--- config.mk ---
export PLATFORM = ihp-sg13g2
export DESIGN_NAME = io_port_arbiter
export DESIGN_NICKNAME = d
export VERILOG_FILES = /design/src/rtl/io_port_arbiter.sv
export SDC_FILE = /design/constraint.sdc
export NUM_CORES = 1
export LEC_CHECK = 0
export BUFFER_PORTS_ARGS = -buffer_cell sg13g2_buf_2
export CELL_PAD_IN_SITES_DETAIL_PLACEMENT = 1
export CELL_PAD_IN_SITES_GLOBAL_PLACEMENT = 2
export CORE_MARGIN = 18
export CORE_UTILIZATION = 32
export CTS_CLUSTER_SIZE = 5
export DETAILED_ROUTE_END_ITERATION = 10
export PLACE_DENSITY_LB_ADDON = 0.1
export SKIP_CTS_REPAIR_TIMING = 1
export SYNTH_ARGS = -nofsm -noshare
export SYNTH_HDL_FRONTEND = slang
export SYNTH_SLANG_ARGS = --single-unit
--- constraint.sdc ---
create_clock -name clk -period 1.2 [get_ports clk]
set_input_delay 0 -clock clk [delete_from_list [all_inputs] [get_ports clk]]
set_output_delay 0 -clock clk [all_outputs]
set_load 0.05 [all_outputs]
--- src/rtl/io_port_arbiter.sv ---
// io_port_arbiter: round-robin arbiter that lets two masters share one single-beat I/O register slave.
//   M0 = CPU and M1 = DMA/hypervisor. Each transaction takes 4 cycles: IDLE -> ISSUE -> WAIT -> DONE.
//   Every output is registered. A request that loses arbitration is held off until the next IDLE.
// Ports:
//   clk, reset      clock; synchronous active-high reset
//   m0_* / m1_*     master ports: req, addr, we, wdata in; rdata and a 1-cycle ack pulse out
//   s_cs, s_ready   1-cycle select/write-qualifier strobe to the slave (always equal)
//   s_addr/we/wdata command latched at grant, held from ISSUE through DONE
//   s_rdata, s_ack  slave read data and its registered completion
//   timeout         1-cycle pulse in DONE when a transaction was force-completed
// Optional feature: define IOARB_TIMEOUT_EN to force completion (rdata=8'hFF) after
//   TIMEOUT_CYCLES cycles in WAIT. Without it, WAIT holds until s_ack and timeout is tied to 0.
module io_port_arbiter #(
  parameter int ADDR_W         = 8,
  parameter int TIMEOUT_CYCLES = 16
) (
  input  logic              clk,
  input  logic              reset,
  input  logic              m0_req,
  input  logic [ADDR_W-1:0] m0_addr,
  input  logic              m0_we,
  input  logic [7:0]        m0_wdata,
  output logic [7:0]        m0_rdata,
  output logic              m0_ack,
  input  logic              m1_req,
  input  logic [ADDR_W-1:0] m1_addr,
  input  logic              m1_we,
  input  logic [7:0]        m1_wdata,
  output logic [7:0]        m1_rdata,
  output logic              m1_ack,
  output logic              s_cs,
  output logic              s_ready,
  output logic [ADDR_W-1:0] s_addr,
  output logic              s_we,
  output logic [7:0]        s_wdata,
  input  logic [7:0]        s_rdata,
  input  logic              s_ack,
  output logic              timeout
);

  if (TIMEOUT_CYCLES < 1) begin : g_param_check
    $error("io_port_arbiter: TIMEOUT_CYCLES must be at least 1");
  end

  typedef enum logic [1:0] {IDLE, ISSUE, WAIT, DONE} state_t;

  state_t state;
  logic   last_grant;  // 0 = M0, 1 = M1
  logic   grant;       // master that owns the current transaction
  logic   pick;        // arbitration result, used only in IDLE
  logic [7:0] ack_data;

  // A lone requester always wins. On a tie, the master that was not granted last wins.
  always_comb begin
    pick = 1'b0;
    if (m0_req && m1_req) pick = ~last_grant;
    else if (m1_req)      pick = 1'b1;
  end

  // Writes return zero data to the master.
  assign ack_data = s_we ? 8'h00 : s_rdata;

`ifdef IOARB_TIMEOUT_EN
  localparam int CW = $clog2(TIMEOUT_CYCLES + 1);
  logic [CW-1:0] wait_cnt;
`else
  assign timeout = 1'b0;
`endif

  always_ff @(posedge clk) begin
    if (reset) begin
      state      <= IDLE;
      last_grant <= 1'b1;
      grant      <= 1'b0;
      s_cs       <= 1'b0;
      s_ready    <= 1'b0;
      s_we       <= 1'b0;
      s_addr     <= '0;
      s_wdata    <= 8'h00;
      m0_rdata   <= 8'h00;
      m1_rdata   <= 8'h00;
      m0_ack     <= 1'b0;
      m1_ack     <= 1'b0;
`ifdef IOARB_TIMEOUT_EN
      timeout    <= 1'b0;
      wait_cnt   <= '0;
`endif
    end else begin
      case (state)
        IDLE: begin
          if (m0_req || m1_req) begin
            grant      <= pick;
            last_grant <= pick;
            s_addr     <= pick ? m1_addr  : m0_addr;
            s_we       <= pick ? m1_we    : m0_we;
            s_wdata    <= pick ? m1_wdata : m0_wdata;
            // Raised here so that the registered strobe is visible during ISSUE.
            s_cs       <= 1'b1;
            s_ready    <= 1'b1;
            state      <= ISSUE;
          end
        end
        ISSUE: begin
          s_cs    <= 1'b0;
          s_ready <= 1'b0;
`ifdef IOARB_TIMEOUT_EN
          wait_cnt <= '0;
`endif
          state   <= WAIT;
        end
        WAIT: begin
          // An s_ack in the final counted cycle takes priority over expiry.
          if (s_ack) begin
            if (grant) begin
              m1_rdata <= ack_data;
              m1_ack   <= 1'b1;
            end else begin
              m0_rdata <= ack_data;
              m0_ack   <= 1'b1;
            end
            state <= DONE;
          end
`ifdef IOARB_TIMEOUT_EN
          else if (wait_cnt == CW'(TIMEOUT_CYCLES - 1)) begin
            if (grant) begin
              m1_rdata <= 8'hFF;
              m1_ack   <= 1'b1;
            end else begin
              m0_rdata <= 8'hFF;
              m0_ack   <= 1'b1;
            end
            timeout <= 1'b1;
            state   <= DONE;
          end else begin
            wait_cnt <= wait_cnt + 1'b1;
          end
`endif
        end
        DONE: begin
          m0_ack  <= 1'b0;
          m1_ack  <= 1'b0;
`ifdef IOARB_TIMEOUT_EN
          timeout <= 1'b0;
`endif
          state   <= IDLE;
        end
        default: state <= IDLE;
      endcase
    end
  end

endmodule

==> results.sh, run 1 <==
export IMPL_run_status="completed"
export IMPL_yosys_register_bits=40
export IMPL_dp_slack_ns=0.00237
export IMPL_root_buffer="buf_4"
export IMPL_drc=0
export IMPL_htreeDepth=3
export IMPL_yosysWarnings=1
export IMPL_die_x_microns=147
export IMPL_drt_first_pass_iters=4
export IMPL_dieArea_sq_um=21500
export IMPL_worst_path_max_delay_cell="dfrbpq_1"
export IMPL_syn_avg_cell_area_sq_um=17.1
export IMPL_hp_start="reset"
export IMPL_highest_layer="Metal4"
export IMPL_via_count=2055
export IMPL_skew_ns=0.00619
export IMPL_cpPeakStageDelay_ns=0.18
export IMPL_worst_slack_ns=0.121
export IMPL_drv_fanout=0
export IMPL_core_area_sq_um=12100
export IMPL_nets=436
export IMPL_p_leak_nw=413
export IMPL_drive_above_1_share_pct=25.8
export IMPL_crit_arrival_ns=1.15
export IMPL_cp_cell_sequence="buf_2 > or2_1 > or2_1 > buf_2 > a221oi_1"
export IMPL_antenna_found_initial=0
export IMPL_grt_max_degree=9
export IMPL_ir_drop_uv=5870
export IMPL_start_util_pct=32.4
export IMPL_p_int_mw=2.51
export IMPL_routedWlPerCell_microns=24.7
export IMPL_swShare_pct=24.5
export IMPL_grt_use_total_pct=6.13
export IMPL_drtIter0Drc=138
export IMPL_hpwlAfterDp_mm=7.57
export IMPL_antenna_left=0
export IMPL_hold_path_depth=3
export IMPL_rsz0062_at_grt="no"
export IMPL_p_comb_share_pct=22.3
export IMPL_r2r_slack_ns=0.12
export IMPL_post_route_period_util_pct=90.0
export IMPL_metal2_length_mm=5.20
export IMPL_post_route_util_pct=44.7
export IMPL_grt_pass1_vias=2202
export IMPL_clk_path_buf_depth=2
export IMPL_finalWirelength_mm=9.57
export IMPL_cp_start_kind="flop"
export IMPL_taps=0
export IMPL_worstRegToRegCells=5
export IMPL_p_per_area_nw_per_um2=614
export IMPL_area_growth_pct=38.1
export IMPL_max_slew_margin_pct=91.4
export IMPL_metal3_length_mm=4.32
export IMPL_io_pins=85
export IMPL_fmax_ghz=0.926
export IMPL_clock_sinks=40
export IMPL_netlist_instances=229
export IMPL_grt_overflow_total=0
export IMPL_finalHoldViolCount=0
export IMPL_via_per_inst=5.31
export IMPL_p_switching_mw=0.816
export IMPL_portBuffers=83
export IMPL_antennaDiodeCount=0
export IMPL_timing_rr_end="s_wdata[6]"
export IMPL_worst_pin_slew_ns=0.215
export IMPL_cts_buffers=9
export IMPL_max_cap_violations=0
export IMPL_clk_latency_ns=0.22
export IMPL_yosysUniqueCellTypes=23
export IMPL_hold_class="in2reg"
export IMPL_cts_tree="built"
export IMPL_clockPowerShare_pct=17.5
export IMPL_grt_first_pass_wirelength_mm=14.6
export IMPL_clk_pin_slew_ns=0.04
export IMPL_worstReg2RegStart="state[0]"
export IMPL_ys_seq_area_share_pct=50.0
export IMPL_synth_area_sq_um=3920
export IMPL_pwr_share_seq_pct=60.2
export IMPL_critical_path_class="reg2reg"
export IMPL_worstPathMaxFanout=8
export IMPL_place_gp_congestion=0.507
export IMPL_dr_wl_metal4_microns=43
export IMPL_hold_end="m1_rdata[4]"
export IMPL_critPathRequiredTime_ns=1.27
export IMPL_die_h_microns=147
export IMPL_rows=29
export IMPL_finalSetupViolCount=0
export IMPL_endpoint_kind="flop"
export IMPL_finalMaxSlewViolations=0
export IMPL_finalCriticalPeriod_ns=1.08
-- critical path: cells and delay by family, from the launching register on --
family,cells,cell delay [ns]
flip-flops,1,0.18
AO/OA/AOI/OAI,1,0.18
buffers and inverters,2,0.25
AND/OR/NAND/NOR,2,0.31
-- registers in the layout, indices dropped and copies added, names as in the netlist --
signal,count
m0_rdata,8
m1_rdata,8
s_addr,8
s_wdata,8
state,2
grant,1
last_grant,1
m0_ack,1
m1_ack,1
s_ready,1
s_we,1
-- per-stage QoR --
step / setup TNS [ns] / power, mW / area [sq um] / hold WS [ns] / std cells
global route: 0 / 3.47 / 5410 / 0.0318 / 387
CTS: -0.0159 / 3.31 / 5080 / -0.0515 / 367
global placement: 0 / 2.72 / 4950 / 0.189 / 358
detailed placement: 0 / 2.73 / 4950 / 0.194 / 358
finish: 0 / 3.32 / 5410 / 0.0440 / 387
floorplan: 0 / 2.51 / 4200 / 0.118 / 268
-- synthesized netlist by cell type --
master / count / share of area [%]
nor3_1: 9 / 2.1
nand2_1: 1 / 0.19
dfrbpq_1: 40 / 50
a221oi_1: 37 / 14
tiehi: 1 / 0.19
tielo: 1 / 0.19
buf_4: 2 / 0.74
buf_1: 14 / 2.6
buf_8: 2 / 1.2
nand4_1: 3 / 0.83
xnor2_1: 1 / 0.37
nand3b_1: 1 / 0.32
o21ai_1: 19 / 4.4
nand3_1: 2 / 0.46
mux2_1: 16 / 7.4
a21oi_1: 1 / 0.23
buf_2: 6 / 1.4
inv_1: 33 / 4.6
nor2_1: 3 / 0.56
nor4_1: 1 / 0.28
or2_1: 2 / 0.46
nor2b_1: 16 / 3.7
and2_1: 18 / 4.2
-- worst max path at each step --
| stage | start | endpoint | slack (ns) | cells after the start |
|---|---|---|---|---|
| after floorplan | state[1] | s_addr[7] | 0.31 | 6 |
| after global placement | state[0] | m1_rdata[2] | 0.05 | 3 |
| after detailed placement | grant | m0_rdata[3] | 0.002 | 3 |
| after CTS | grant | m0_rdata[3] | -0.007 | 3 |
| after global routing | state[0] | s_wdata[5] | 0.05 | 6 |
| final | state[0] | s_wdata[6] | 0.12 | 5 |
-- power groups by stage --
stage / clock network, mW / registers (mW) / logic [mW]
after global placement: 0 / 2.02 / 0.697
after floorplan: 0 / 2.19 / 0.322
after detailed placement: 0 / 2.02 / 0.702
after CTS: 0.604 / 2.00 / 0.704
after global routing: 0.652 / 2.01 / 0.811
final: 0.582 / 2.00 / 0.740
-- kinds of logic (layout without fill, tap and decap cells) --
group	after synthesis	in the layout	synth area share, %
xor+xnor	1	1	0.370
mux	16	16	7.40
flops	40	40	50.0
simple gates	56	56	13.0
compound gates	57	57	18.3
other cells	2	41	0.370
buf+inv	57	176	10.5
-- area by class of cell --
type	instances	area, sq um
multi-input cells	130	1530
fillers	864	6690
inverters	33	180
flip-flops and latches	40	1960
repair buffers	134	1310
tie cells	41	298
clock buffers	9	131
-- layer usage --
layer,track usage [%],vias to the layer above
Metal5,0,-
Metal4,0,0
Metal2,15.5,927
Metal1,-,1117
Metal3,9.72,11
-- placed cells by master, fill, tap and decap left out, drive strengths merged --
cell type	instances
mux2	16
nor2	3
nor2b	16
a221oi	37
buf	125
nand3	2
nor4	1
nand4	3
tiehi	40
or2	2
o21ai	19
nand3b	1
inv	33
dfrbpq	40
dlygate4sd3	18
nand2	1
and2	18
xnor2	1
nor3	9
tielo	1
a21oi	1
Note: power is estimated with default switching activity, not from simulation.
==> run 2, diff against run 1 <==
--- a/config.mk
+++ b/config.mk
@@ -12,6 +12,7 @@
 export CORE_UTILIZATION = 32
 export CTS_CLUSTER_SIZE = 5
 export DETAILED_ROUTE_END_ITERATION = 10
+export HOLD_SLACK_MARGIN = 0.12
 export PLACE_DENSITY_LB_ADDON = 0.1
 export SKIP_CTS_REPAIR_TIMING = 1
 export SYNTH_ARGS = -nofsm -noshare
==> run 2 against run 1 <==
  * Critical path depth did not move
  * Clock-buffer cell count stayed put
  * Register-to-register slack about the same
  * Worst setup slack got worse by 0.0017 ns
  * Sequential power barely moved
  * Via count rose by 2.4%
  * Clock skew down 0.00094 ns
  * Critical endpoint unchanged
==> results.sh, run 2 (same netlist as run 1, synthesis figures left out) <==
export IMPL_drt_first_pass_iters=5
export IMPL_rsz0062_at_grt="no"
export IMPL_grt_pass1_vias=2202
export IMPL_drtIter0Drc=152
export IMPL_nets=449
export IMPL_core_area_sq_um=12100
export IMPL_p_leak_nw=404
export IMPL_drv_fanout=0
export IMPL_clk_pin_slew_ns=0.04
export IMPL_drive_above_1_share_pct=25.0
export IMPL_holdWs_ns=0.113
export IMPL_ir_drop_uv=5960
export IMPL_cp_start_kind="flop"
export IMPL_io_pins=85
export IMPL_via_count=2104
export IMPL_htreeDepth=3
export IMPL_worstPathMaxFanout=8
export IMPL_run_status="completed"
export IMPL_worstRegToRegCells=5
export IMPL_antenna_left=0
export IMPL_hpwlAfterDp_mm=7.57
export IMPL_dieArea_sq_um=21500
export IMPL_clk_path_buf_depth=2
export IMPL_final_common_cell="buf_2"
export IMPL_area_growth_pct=43.5
export IMPL_antenna_found_initial=0
export IMPL_clk_latency_ns=0.22
export IMPL_crit_arrival_ns=1.16
export IMPL_dp_cells=358
export IMPL_critical_path_class="reg2reg"
export IMPL_post_route_period_util_pct=90.1
export IMPL_grt_overflow_total=0
export IMPL_mostFrequentLayoutCells="buf_2, dfrbpq_1, tiehi"
export IMPL_finalHoldViolCount=0
export IMPL_endpoint_kind="flop"
export IMPL_fin_area_sq_um=5630
export IMPL_portBuffers=83
export IMPL_stdcell_count=400
export IMPL_p_per_area_nw_per_um2=595
export IMPL_clock_sinks=40
export IMPL_hp_start="m1_wdata[3]"
export IMPL_hold_end="s_wdata[3]"
export IMPL_hold_path_depth=4
export IMPL_hold_class="in2reg"
export IMPL_fmax_ghz=0.925
export IMPL_routedWlPerCell_microns=24.4
export IMPL_rows=29
export IMPL_via_per_inst=5.26
export IMPL_grt_max_degree=9
export IMPL_drc=0
export IMPL_max_slew_margin_pct=91.7
export IMPL_die_x_microns=147
export IMPL_finalSetupViolCount=0
export IMPL_grt_first_pass_wirelength_mm=14.6
export IMPL_cts_buffers=9
export IMPL_worst_pin_slew_ns=0.207
export IMPL_taps=0
export IMPL_die_h_microns=147
export IMPL_cts_tree="built"
export IMPL_max_cap_violations=0
export IMPL_start_util_pct=32.4
export IMPL_finalCriticalPeriod_ns=1.08
export IMPL_grt_use_total_pct=6.13
export IMPL_finalMaxSlewViolations=0
export IMPL_timing_rr_end="s_wdata[6]"
export IMPL_place_gp_congestion=0.507
export IMPL_antennaDiodeCount=0
export IMPL_skew_ns=0.00525
export IMPL_r2r_slack_ns=0.12
export IMPL_worstReg2RegStart="state[0]"
export IMPL_place_area_sq_um=4950
export IMPL_critPathRequiredTime_ns=1.27
export IMPL_finalWirelength_mm=9.76
export IMPL_root_buffer="buf_4"
[run 2: cell count changes in the layout (fill, tap and decap cells not counted), sizes merged]
cell,change
dlygate4sd3,+13
[run 2: area by class of cell]
class                           count  area (sq um)
Clock buffer                        9           131
Fill cell                         845          6480
Inverter                           33           180
Multi-Input combinational cell    130          1530
Sequential cell                    40          1960
Tie cell                           41           298
Timing Repair Buffer              147          1520
[run 2: worst max-delay path: stages (launching register included)]
cell and delay (ns):
dfrbpq_1 0.18, buf_2 0.10, or2_1 0.13, or2_1 0.18, buf_2 0.15, a221oi_1 0.18
[run 2: report_power, final]
group          switching (mW)  internal, mW  total, mW
registers              0.0436          1.96       2.00
logic                   0.469         0.297      0.766
clock network           0.305         0.275      0.580
[run 2: how the worst max path moves through the flow]
stage / startpoint / to / slack [ns] / depth (start not counted)
4_1_cts: grant / m0_rdata[3] / -0.007 / 3
2_1_floorplan: state[1] / s_addr[7] / 0.31 / 6
5_1_grt: state[0] / s_wdata[5] / 0.05 / 6
3_3_place_gp: state[0] / m1_rdata[2] / 0.05 / 3
3_5_place_dp: grant / m0_rdata[3] / 0.002 / 3
6_report: state[0] / s_wdata[6] / 0.12 / 5
[run 2: stage by stage]
step / power (mW) / TNS, ns / utilization, % / worst slack, ns
5_1_grt: 3.50 / 0 / 46.5 / 0.0458
4_1_cts: 3.31 / -0.0159 / 42.0 / -0.00655
3_5_place_dp: 2.73 / 0 / 40.9 / 0.00237
6_report: 3.35 / 0 / 46.5 / 0.119
2_1_floorplan: 2.51 / 0 / - / 0.314
3_3_place_gp: 2.72 / 0 / 40.9 / 0.0544
[run 2: per-layer routing]
layer | GRT usage (%) | vias to the layer above | routed length (microns)
Metal3 | 9.72 | 24 | 4400
Metal5 | 0 | - | 0
Metal1 | - | 1143 | -
Metal2 | 15.5 | 937 | 5240
Metal4 | 0 | 0 | 122
